<file path="src/rtl/btn_reader_pkg.sv">
// Shared types and helpers for the push-button reader: debounce FSM states
// and the sizing rule for the per-line debounce counter.
package btn_reader_pkg;

  typedef enum logic [1:0] {
    ST_LOW   = 2'd0,
    ST_ARM_H = 2'd1,
    ST_HIGH  = 2'd2,
    ST_ARM_L = 2'd3
  } btn_state_e;

  // Counter must hold 0..DEBOUNCE-1; one extra code keeps DEBOUNCE=1 at one bit.
  function automatic int unsigned dbnc_cnt_width(input int unsigned debounce);
    return $clog2(debounce + 32'd1);
  endfunction

endpackage

</file>
<file path="src/rtl/btn_debounce_cell.sv">
// One button line: 2-flop synchronizer, debounce FSM with hold counter, and
// registered level / press / release outputs. press_nxt_o feeds the press counter.
module btn_debounce_cell
  import btn_reader_pkg::*;
#(
  parameter int unsigned DEBOUNCE = 1023
) (
  input  logic clk_i,
  input  logic rst_n_i,
  input  logic btn_i,
  output logic state_o,
  output logic press_o,
  output logic release_o,
  output logic press_nxt_o
);

  localparam int unsigned CW = dbnc_cnt_width(DEBOUNCE);
  localparam logic [CW-1:0] CNT_LAST = CW'(DEBOUNCE - 32'd1);

  logic [1:0]    sync_q;
  logic          sync_s;
  btn_state_e    fsm_q, fsm_d;
  logic [CW-1:0] cnt_q, cnt_d;
  logic          state_q, state_d;
  logic          press_q, press_d;
  logic          release_q, release_d;

  assign sync_s = sync_q[1];

  // Bring the asynchronous pin into the clock domain.
  always_ff @(posedge clk_i or negedge rst_n_i) begin
    if (!rst_n_i) begin
      sync_q <= 2'b00;
    end else begin
      sync_q <= {sync_q[0], btn_i};
    end
  end

  // Debounce next-state: a level is accepted only after DEBOUNCE+1 agreeing samples.
  always_comb begin
    fsm_d     = fsm_q;
    cnt_d     = cnt_q;
    state_d   = state_q;
    press_d   = 1'b0;
    release_d = 1'b0;
    case (fsm_q)
      ST_LOW: begin
        if (sync_s) begin
          fsm_d = ST_ARM_H;
          cnt_d = '0;
        end else begin
          fsm_d = ST_LOW;
        end
      end
      ST_ARM_H: begin
        if (!sync_s) begin
          fsm_d = ST_LOW;
        end else if (cnt_q == CNT_LAST) begin
          fsm_d   = ST_HIGH;
          state_d = 1'b1;
          press_d = 1'b1;
        end else begin
          cnt_d = cnt_q + CW'(1);
        end
      end
      ST_HIGH: begin
        if (!sync_s) begin
          fsm_d = ST_ARM_L;
          cnt_d = '0;
        end else begin
          fsm_d = ST_HIGH;
        end
      end
      ST_ARM_L: begin
        if (sync_s) begin
          fsm_d = ST_HIGH;
        end else if (cnt_q == CNT_LAST) begin
          fsm_d     = ST_LOW;
          state_d   = 1'b0;
          release_d = 1'b1;
        end else begin
          cnt_d = cnt_q + CW'(1);
        end
      end
      default: begin
        fsm_d   = ST_LOW;
        cnt_d   = '0;
        state_d = 1'b0;
      end
    endcase
  end

  // FSM, counter and output registers.
  always_ff @(posedge clk_i or negedge rst_n_i) begin
    if (!rst_n_i) begin
      fsm_q     <= ST_LOW;
      cnt_q     <= '0;
      state_q   <= 1'b0;
      press_q   <= 1'b0;
      release_q <= 1'b0;
    end else begin
      fsm_q     <= fsm_d;
      cnt_q     <= cnt_d;
      state_q   <= state_d;
      press_q   <= press_d;
      release_q <= release_d;
    end
  end

  assign state_o     = state_q;
  assign press_o     = press_q;
  assign release_o   = release_q;
  assign press_nxt_o = press_d;

endmodule

</file>
<file path="src/rtl/btn_reader.sv">
// Top-level button reader: WIDTH debounce cells plus a wrapping count of
// accepted presses, updated on the same edge the PRESS pulses assert.
module btn_reader
  import btn_reader_pkg::*;
#(
  parameter int unsigned WIDTH     = 8,
  parameter int unsigned DEBOUNCE  = 1023,
  parameter int unsigned CNT_WIDTH = 16
) (
  input  logic                 CLK,
  input  logic                 RST,
  input  logic [WIDTH-1:0]     BTN,
  output logic [WIDTH-1:0]     STATE,
  output logic [WIDTH-1:0]     PRESS,
  output logic [WIDTH-1:0]     RELEASE,
  output logic [CNT_WIDTH-1:0] PRESS_COUNT
);

  localparam int unsigned PW = $clog2(WIDTH + 32'd1);

  logic [WIDTH-1:0]     press_nxt_s;
  logic [PW-1:0]        pop_s;
  logic [CNT_WIDTH-1:0] count_q, count_d;

  for (genvar g = 0; g < int'(WIDTH); g++) begin : g_cell
    btn_debounce_cell #(
      .DEBOUNCE(DEBOUNCE)
    ) u_cell (
      .clk_i      (CLK),
      .rst_n_i    (RST),
      .btn_i      (BTN[g]),
      .state_o    (STATE[g]),
      .press_o    (PRESS[g]),
      .release_o  (RELEASE[g]),
      .press_nxt_o(press_nxt_s[g])
    );
  end

  // Popcount of presses accepted this edge; truncation before the add is harmless mod 2^CNT_WIDTH.
  always_comb begin
    pop_s = '0;
    for (int i = 0; i < int'(WIDTH); i++) begin
      pop_s = pop_s + PW'(press_nxt_s[i]);
    end
    count_d = count_q + CNT_WIDTH'(pop_s);
  end

  // Press accumulator register.
  always_ff @(posedge CLK or negedge RST) begin
    if (!RST) begin
      count_q <= '0;
    end else begin
      count_q <= count_d;
    end
  end

  assign PRESS_COUNT = count_q;

endmodule

</file>
<file path="config.mk">
export PLATFORM = ihp-sg13g2
export DESIGN_NAME = btn_reader
export DESIGN_NICKNAME = d
export VERILOG_FILES = /design/src/rtl/btn_reader_pkg.sv /design/src/rtl/btn_debounce_cell.sv /design/src/rtl/btn_reader.sv
export SDC_FILE = /design/constraint.sdc
export NUM_CORES = 1
export LEC_CHECK = 0
export ABC_AREA = 1
export BUFFER_PORTS_ARGS = -buffer_cell sg13g2_buf_4
export CAP_MARGIN = 20
export CORE_MARGIN = 30
export CORE_UTILIZATION = 59
export CTS_CLUSTER_SIZE = 5
export DETAILED_ROUTE_END_ITERATION = 6
export GPL_ROUTABILITY_DRIVEN = 0
export HOLD_SLACK_MARGIN = 0.12
export MAX_ROUTING_LAYER = Metal4
export PLACE_DENSITY = 0.81
export SYNTH_ARGS = -nofsm -noshare
export SYNTH_HDL_FRONTEND = slang
export SYNTH_SLANG_ARGS = --single-unit
export TNS_END_PERCENT = 30
</file>
<file path="constraint.sdc">
create_clock -name CLK -period 2.9 [get_ports CLK]
set_input_delay 0 -clock CLK [delete_from_list [all_inputs] [get_ports CLK]]
set_output_delay 0 -clock CLK [all_outputs]
set_load 0.05 [all_outputs]
</file>
==> results of run 1 <==
worst max-delay path by stage:
stage / from / end / slack, ns / depth (start not counted)
after CTS: g_cell[7].u_cell.cnt_q[6]$_DFFE_PN0P_ / PRESS_COUNT[15]$_DFF_PN0_ / 0.02 / 23
after global placement: g_cell[0].u_cell.cnt_q[0]$_DFFE_PN0P_ / PRESS_COUNT[15]$_DFF_PN0_ / 0.25 / 25
after detailed placement: g_cell[7].u_cell.cnt_q[6]$_DFFE_PN0P_ / PRESS_COUNT[15]$_DFF_PN0_ / 0.09 / 23
after floorplan: g_cell[0].u_cell.cnt_q[0]$_DFFE_PN0P_ / PRESS_COUNT[15]$_DFF_PN0_ / 0.34 / 25
after global routing: g_cell[7].u_cell.cnt_q[6]$_DFFE_PN0P_ / g_cell[7].u_cell.cnt_q[6]$_DFFE_PN0P_ / -0.18 / 31
final: g_cell[0].u_cell.cnt_q[1]$_DFFE_PN0P_ / PRESS_COUNT[15]$_DFF_PN0_ / 0.08 / 30
layout make-up:
class                      instances  area [um^2]  area share (%)
inverter                         142          793            5.03
sequential                       152         7450            47.3
timing repair buffer             135         1500            9.49
clock buffer                      49         1500            9.55
clock inverter                     8         43.5           0.276
multi-input combinational        496         4460            28.3
timing repair:
action,4_1_cts,5_1_grt
gates resized for setup,0,10
hold endpoints to repair,38,0
setup buffers,0,37
endpoints found under the setup margin,0,7
hold buffers,17,0
critical path, delay by kind of cell, from the launching register on:
kind            cells  cell delay [ns]
compound gates      2             0.22
simple gates       25             1.93
buf+inv             3             0.36
flops               1             0.21
where the power goes:
group          total, mW  internal, mW  switching [mW]
sequential          2.98          2.94          0.0402
combinational      0.170        0.0626           0.108
clock               2.36          1.64           0.720
kinds of logic (layout without fill, tap and decap cells):
group                     Yosys count  in the layout  share of synthesized area [%]
xor gates and xnor gates           21             21                           2.36
DFF                               152            152                           57.7
buffers and inverters             173            334                           7.88
and+or+nand+nor                   394            394                           26.1
AOI/OAI and AO/OA                  81             81                           5.97
synthesized netlist by cell type (all sizes together):
cell / n
a21o: 2
a21oi: 38
a22oi: 10
and2: 3
and3: 3
buf: 31
dfrbpq: 152
inv: 142
nand2: 97
nand2b: 13
nand3: 39
nand3b: 5
nand4: 12
nor2: 134
nor2b: 18
nor3: 60
nor4: 9
o21ai: 31
or2: 1
xnor2: 13
xor2: 8
layer usage:
metal | vias to the layer above | wire length (um) | track usage, %
Metal1 | 3034 | - | -
Metal4 | 0 | 1320 | 0.0309
Metal2 | 2648 | 12000 | 17.5
Metal3 | 224 | 8780 | 9.76
Metal5 | - | 0 | -
sequential cells by signal (all words and copies together) (netlist names):
register and flops:
g_cell.u_cell.fsm_q 16, g_cell.u_cell.sync_q 16, g_cell.u_cell.state_o 8, g_cell.u_cell.cnt_q 80, PRESS_COUNT 16, g_cell.u_cell.press_o 8, g_cell.u_cell.release_o 8
through the flow:
| stage | TNS, ns | instances |
|---|---|---|
| CTS | 0 | 945 |
| floorplan | 0 | 821 |
| global route | -1.25 | 982 |
| finish | 0 | 982 |
| detailed placement | 0 | 871 |
| global placement | 0 | 871 |
==> metrics, run 1 <==
status=finished with violations; failing checks=fanout limit; first-pass iteration count of the detailed router=4; commonest non-fill, non-tap cell in the layout=dfrbpq_1; MaxCap Viol Count=0; Die ar.=0.0432 mm^2; min-delay worst type=reg -> reg; Syn Inst Count=821; critical path required time=3.16 ns; first-pass GRT wire length=34,200 um; slowest CP cell=dfrbpq_1; most used cell, CP=nand2_2; post-route ant nets=0; R2R setup slack=0.08 ns; Worst Min Path Start=g_cell[2].u_cell.sync_q[0]$_DFF_PN0_; overall power=5.51 mW; DP Area=0.0136 mm^2; final net count=986; top post-synthesis cells by area=dfrbpq_1 (58%), nor2_1 (7.0%), inv_1 (5.7%); Final period util=97.4%; largest net degree at the start of global routing=17; Rows=39; crit-path max cell delay=0.21 ns; Min Hold Slack=0.189 ns; worst reg2reg path endpoint=PRESS_COUNT[15]$_DFF_PN0_; CTS tree=built; diode count=0; final instance area=0.0157 mm^2; Yosys cell types=31; clock skew=0.0230 ns; Die Y=208 um; RSZ-0062 raised after global routing=true; number of H-tree levels=5; leading area contributor after synthesis=dfrbpq_1; Synth-to-Final Area Change=22.0%; Starting Density=59.4%; worst path arrival time=3.08 ns; Max-slew headroom=89.7%; Core Util, Final=72.5%; vias in the first global route=5,695; Yosys warnings=1; DRC=0; Worst VDD drop=3.82 mV; post-synthesis cell area=0.0129 mm^2; crit path kind=reg -> reg; total CTS buffers=49; number of well taps=0; post-synthesis sequential area ratio=57.7%; share of layout cells above drive strength 1=15.6%; num ports=50; largest fanout on the critical path=4; Synth top area share=57.7%; Port Buf Inserts=49; DR vias=5,906; Mapped Nets=831; initial antenna violation count=0; Clock Tree Buf Depth=3; Final Setup Violations=0; Mapped Avg Cell Area=15.7 um^2; Die Wd=208 um; max-fanout violation count=1; gr usage total=9.15%; grt ovf=0; Routed WL per cell=22.5 um; Core ar.=0.0217 mm^2; post-DP HPWL=14,900 um; Filler Cell Count=852; Hold EP=g_cell[2].u_cell.sync_q[1]$_DFF_PN0_; final setup margin=0.0761 ns; Final Critical Period=2.82 ns; final hold vios=0; Root Driver=buf_8; Worst Reg-to-Reg Cells=30; DRC marker count from the first detailed-route iteration=403; Final Max Slew Viols=0; Worst Hold Path Cells=0; pre-CTS WS=0.0919 ns; Slew @ Worst Pin=0.257 ns; Worst Setup Start Kind=flop; power per cell area=350 mW/mm^2; Routed WL=22,100 um; Seq cells post-synth=152; Critical R2R Launch=g_cell[0].u_cell.cnt_q[1]$_DFFE_PN0P_; Worst-path clk slew=0.03 ns; worst-skew pair later-pin latency=0.38 ns; most frequent cells in the layout=dfrbpq_1 (148), inv_1 (143), nor2_1 (124); Max Fclk=354 MHz; CTS Sinks=152; Vias/cell=6.01; crit path capture type=flop; Pleak=508 nW
No activity file was read; power rests on OpenSTA's default activity.
==> run 2: changes to the inputs <==
--- a/config.mk
+++ b/config.mk
@@ -5,17 +5,15 @@
 export SDC_FILE = /design/constraint.sdc
 export NUM_CORES = 1
 export LEC_CHECK = 0
-export ABC_AREA = 1
 export BUFFER_PORTS_ARGS = -buffer_cell sg13g2_buf_4
-export CAP_MARGIN = 20
 export CORE_MARGIN = 30
-export CORE_UTILIZATION = 59
+export CORE_UTILIZATION = 60
 export CTS_CLUSTER_SIZE = 5
 export DETAILED_ROUTE_END_ITERATION = 6
 export GPL_ROUTABILITY_DRIVEN = 0
 export HOLD_SLACK_MARGIN = 0.12
 export MAX_ROUTING_LAYER = Metal4
-export PLACE_DENSITY = 0.81
+export PLACE_DENSITY = 0.82
 export SYNTH_ARGS = -nofsm -noshare
 export SYNTH_HDL_FRONTEND = slang
 export SYNTH_SLANG_ARGS = --single-unit
==> run 2 against run 1 <==
Compared with the run above: the flow still finishes with violations (fanout limit); sequential share of layout area decreased by 1.3 points; critical path depth decreased by 18; global-route usage increased by 0.66 points; synthesized cell count increased by 2.7%; cell area increased by 2.8%; area after synthesis increased by 8.1%; die area increased by 4.5%; clock-buffer cell count unchanged; register-to-register slack improved by 0.18 ns; worst setup slack improved by 0.18 ns; via count increased by 6.2%; first-iteration DRC count decreased by 5.5%.
==> metrics, run 2 <==
mux share of post-synthesis cell area=1.17%; vias in the first global route=6,124; Routed WL=23,700 um; grt ovf=0; most used cell, CP=xnor2_1; RSZ-0062 raised after global routing=false; Final Critical Period=2.64 ns; Max Fclk=379 MHz; post-synthesis compound-gate area fraction=13.0%; crit-path max cell delay=0.36 ns; CTS Sinks=152; Metal4 Use GR=0.0194%; R2R setup slack=0.26 ns; worst-skew pair later-pin latency=0.37 ns; largest fanout on the critical path=8; Vias/cell=6.70; Worst VDD drop=11.0 mV; gr usage total=9.81%; commonest cells in the netlist=dfrbpq_1 (152), nand2_1 (85), o21ai_1 (82); GR Util Metal2=19.9%; total CTS buffers=49; Final Max Slew Viols=0; final cell count without fillers=937; Seq cells post-synth=152; Setup crit start=g_cell[4].u_cell.cnt_q[5]$_DFFE_PN0P_; Most flops, register=g_cell.u_cell.cnt_q; final setup margin=0.261 ns; share of layout cells above drive strength 1=12.2%; overall power=5.50 mW; commonest non-fill, non-tap cell in the layout=dfrbpq_1; Final Setup Violations=0; slowest CP cell=nor4_2; min-delay worst type=reg -> reg; GR peak layer=Metal2; pre-CTS WS=0.297 ns; final instance area=0.0162 mm^2; worst path arrival time=2.89 ns; Core Util, Final=70.4%; Worst Setup Start Kind=flop; Yosys cell types=37; failing checks=fanout limit; Critical R2R Launch=g_cell[4].u_cell.cnt_q[5]$_DFFE_PN0P_; Mapped Avg Cell Area=16.6 um^2; largest net degree at the start of global routing=17; power per cell area=340 mW/mm^2; DRC marker count from the first detailed-route iteration=381; Final period util=91.0%; Rows=40; Max-slew headroom=85.5%; clock skew=0.00817 ns; most frequent cells in the layout=dfrbpq_1 (152), nand2_1 (85), o21ai_1 (82); Synth Flop Type=dfrbpq_1; Core ar.=0.0230 mm^2; DRC=0; Starting Density=60.7%; Critical Path Sink=PRESS_COUNT[13]$_DFF_PN0_; diode count=0; number of H-tree levels=5; Worst Reg-to-Reg Cells=12; Clock Tree Buf Depth=3; routing usage on Metal3=9.60%; Routed WL per cell=25.3 um; Slew @ Worst Pin=0.363 ns; DR vias=6,275; critical path, cell by cell=nand4_1, nor4_2, a21oi_1, a221oi_1, xnor2_1, xnor2_1, nand2_1, a221oi_1, or4_2, buf_1, nand4_1, xnor2_1; post-synthesis sequential area ratio=53.3%; Worst-path clk slew=0.03 ns; initial antenna violation count=0; Die Y=213 um; max-fanout violation count=1; final hold vios=0; status=finished with violations; Root Driver=buf_8; most frequent cell after synthesis=dfrbpq_1; Min Hold Slack=0.185 ns; top post-synthesis cells by area=dfrbpq_1 (53%), o21ai_1 (5.3%), nand2_1 (4.4%); post-synthesis simple-gate area fraction=22.9%; leading area contributor after synthesis=dfrbpq_1; DP Area=0.0144 mm^2; Worst Min Path Start=g_cell[1].u_cell.sync_q[0]$_DFF_PN0_; Synth-to-Final Area Change=16.0%; num ports=50; setup_tns=0 ns; final net count=941; Synth top area share=53.3%; worst reg2reg path endpoint=PRESS_COUNT[13]$_DFF_PN0_; post-route ant nets=0; CTS tree=built; Inst Count DP=863; first-pass iteration count of the detailed router=5; MaxCap Viol Count=0; Die Wd=213 um; Yosys warnings=1; number of well taps=0; post-synthesis cell area=0.0140 mm^2; Syn Inst Count=843; critical path required time=3.15 ns; Die ar.=0.0452 mm^2; largest family of logic cells by synthesized area=simple AND/OR/NAND/NOR gates; Port Buf Inserts=49; xor-xnor portion of the synthesized cell area=3.33%; post-DP HPWL=17,100 um; Largest register FFs=80; crit path kind=reg -> reg; Pleak=548 nW; crit path capture type=flop; first-pass GRT wire length=38,800 um; Mapped Nets=853
run 2: cell types whose count changed in the layout (fill, tap and decap cells not counted), sizes merged, moves of 14 or more:
cell | before | now
o21ai | 31 | 82
inv | 150 | 60
nand4 | 12 | 26
nor3 | 60 | 34
nor2 | 134 | 62
buf | 167 | 136
a21o | 2 | 41
run 2: per-layer routing:
metal | wire length [um] | part of all wire, %
Metal2 | 13700 | 58
Metal5 | 0 | 0
Metal3 | 9030 | 38
Metal4 | 999 | 4.2
run 2: power breakdown:
part / internal, mW / total (mW) / switching [mW]
clock network: 1.64 / 2.35 / 0.709
logic: 0.0666 / 0.165 / 0.0982
registers: 2.92 / 2.99 / 0.0639
total: 4.63 / 5.50 / 0.871
run 2: worst max-delay path: cells and delay by family (launching register included):
kind / cells / cell delay (ns)
AOI/OAI and AO/OA: 3 / 0.47
DFF: 1 / 0.23
xor gates and xnor gates: 3 / 0.55
and+or+nand+nor: 5 / 1.09
buffers and inverters: 1 / 0.18
run 2: cells by family (layout without fill, tap and decap cells):
kind of cell,count (synthesis),count (layout)
xor gates and xnor gates,32,32
and+or+nand+nor,354,354
DFF,152,152
buffers and inverters,119,213
muxes,9,9
AOI/OAI and AO/OA,177,177
run 2: what timing repair did:
| action | 4_1_cts | 5_1_grt |
|---|---|---|
| setup endpoints to repair | 0 | 0 |
| setup buffers | 0 | 0 |
| endpoints found under the hold margin | 31 | 0 |
| hold buffers | 17 | 0 |
| resized for setup | 0 | 0 |
run 2: area by class of cell:
cell class,instances,area [um^2]
sequential,152,7450
fill,997,6820
timing repair buffer,104,1270
multi-input combinational,572,5640
clock inverter,8,43.5
inverter,52,288
clock buffer,49,1500
run 2: worst min-delay path by stage:
stage,endpoint,cells after the start
2_1_floorplan,g_cell[0].u_cell.sync_q[0]$_DFF_PN0_,0
3_3_place_gp,g_cell[2].u_cell.sync_q[0]$_DFF_PN0_,1
3_5_place_dp,g_cell[0].u_cell.sync_q[0]$_DFF_PN0_,1
4_1_cts,g_cell[0].u_cell.sync_q[1]$_DFF_PN0_,0
5_1_grt,g_cell[1].u_cell.sync_q[1]$_DFF_PN0_,0
6_report,g_cell[1].u_cell.sync_q[1]$_DFF_PN0_,0
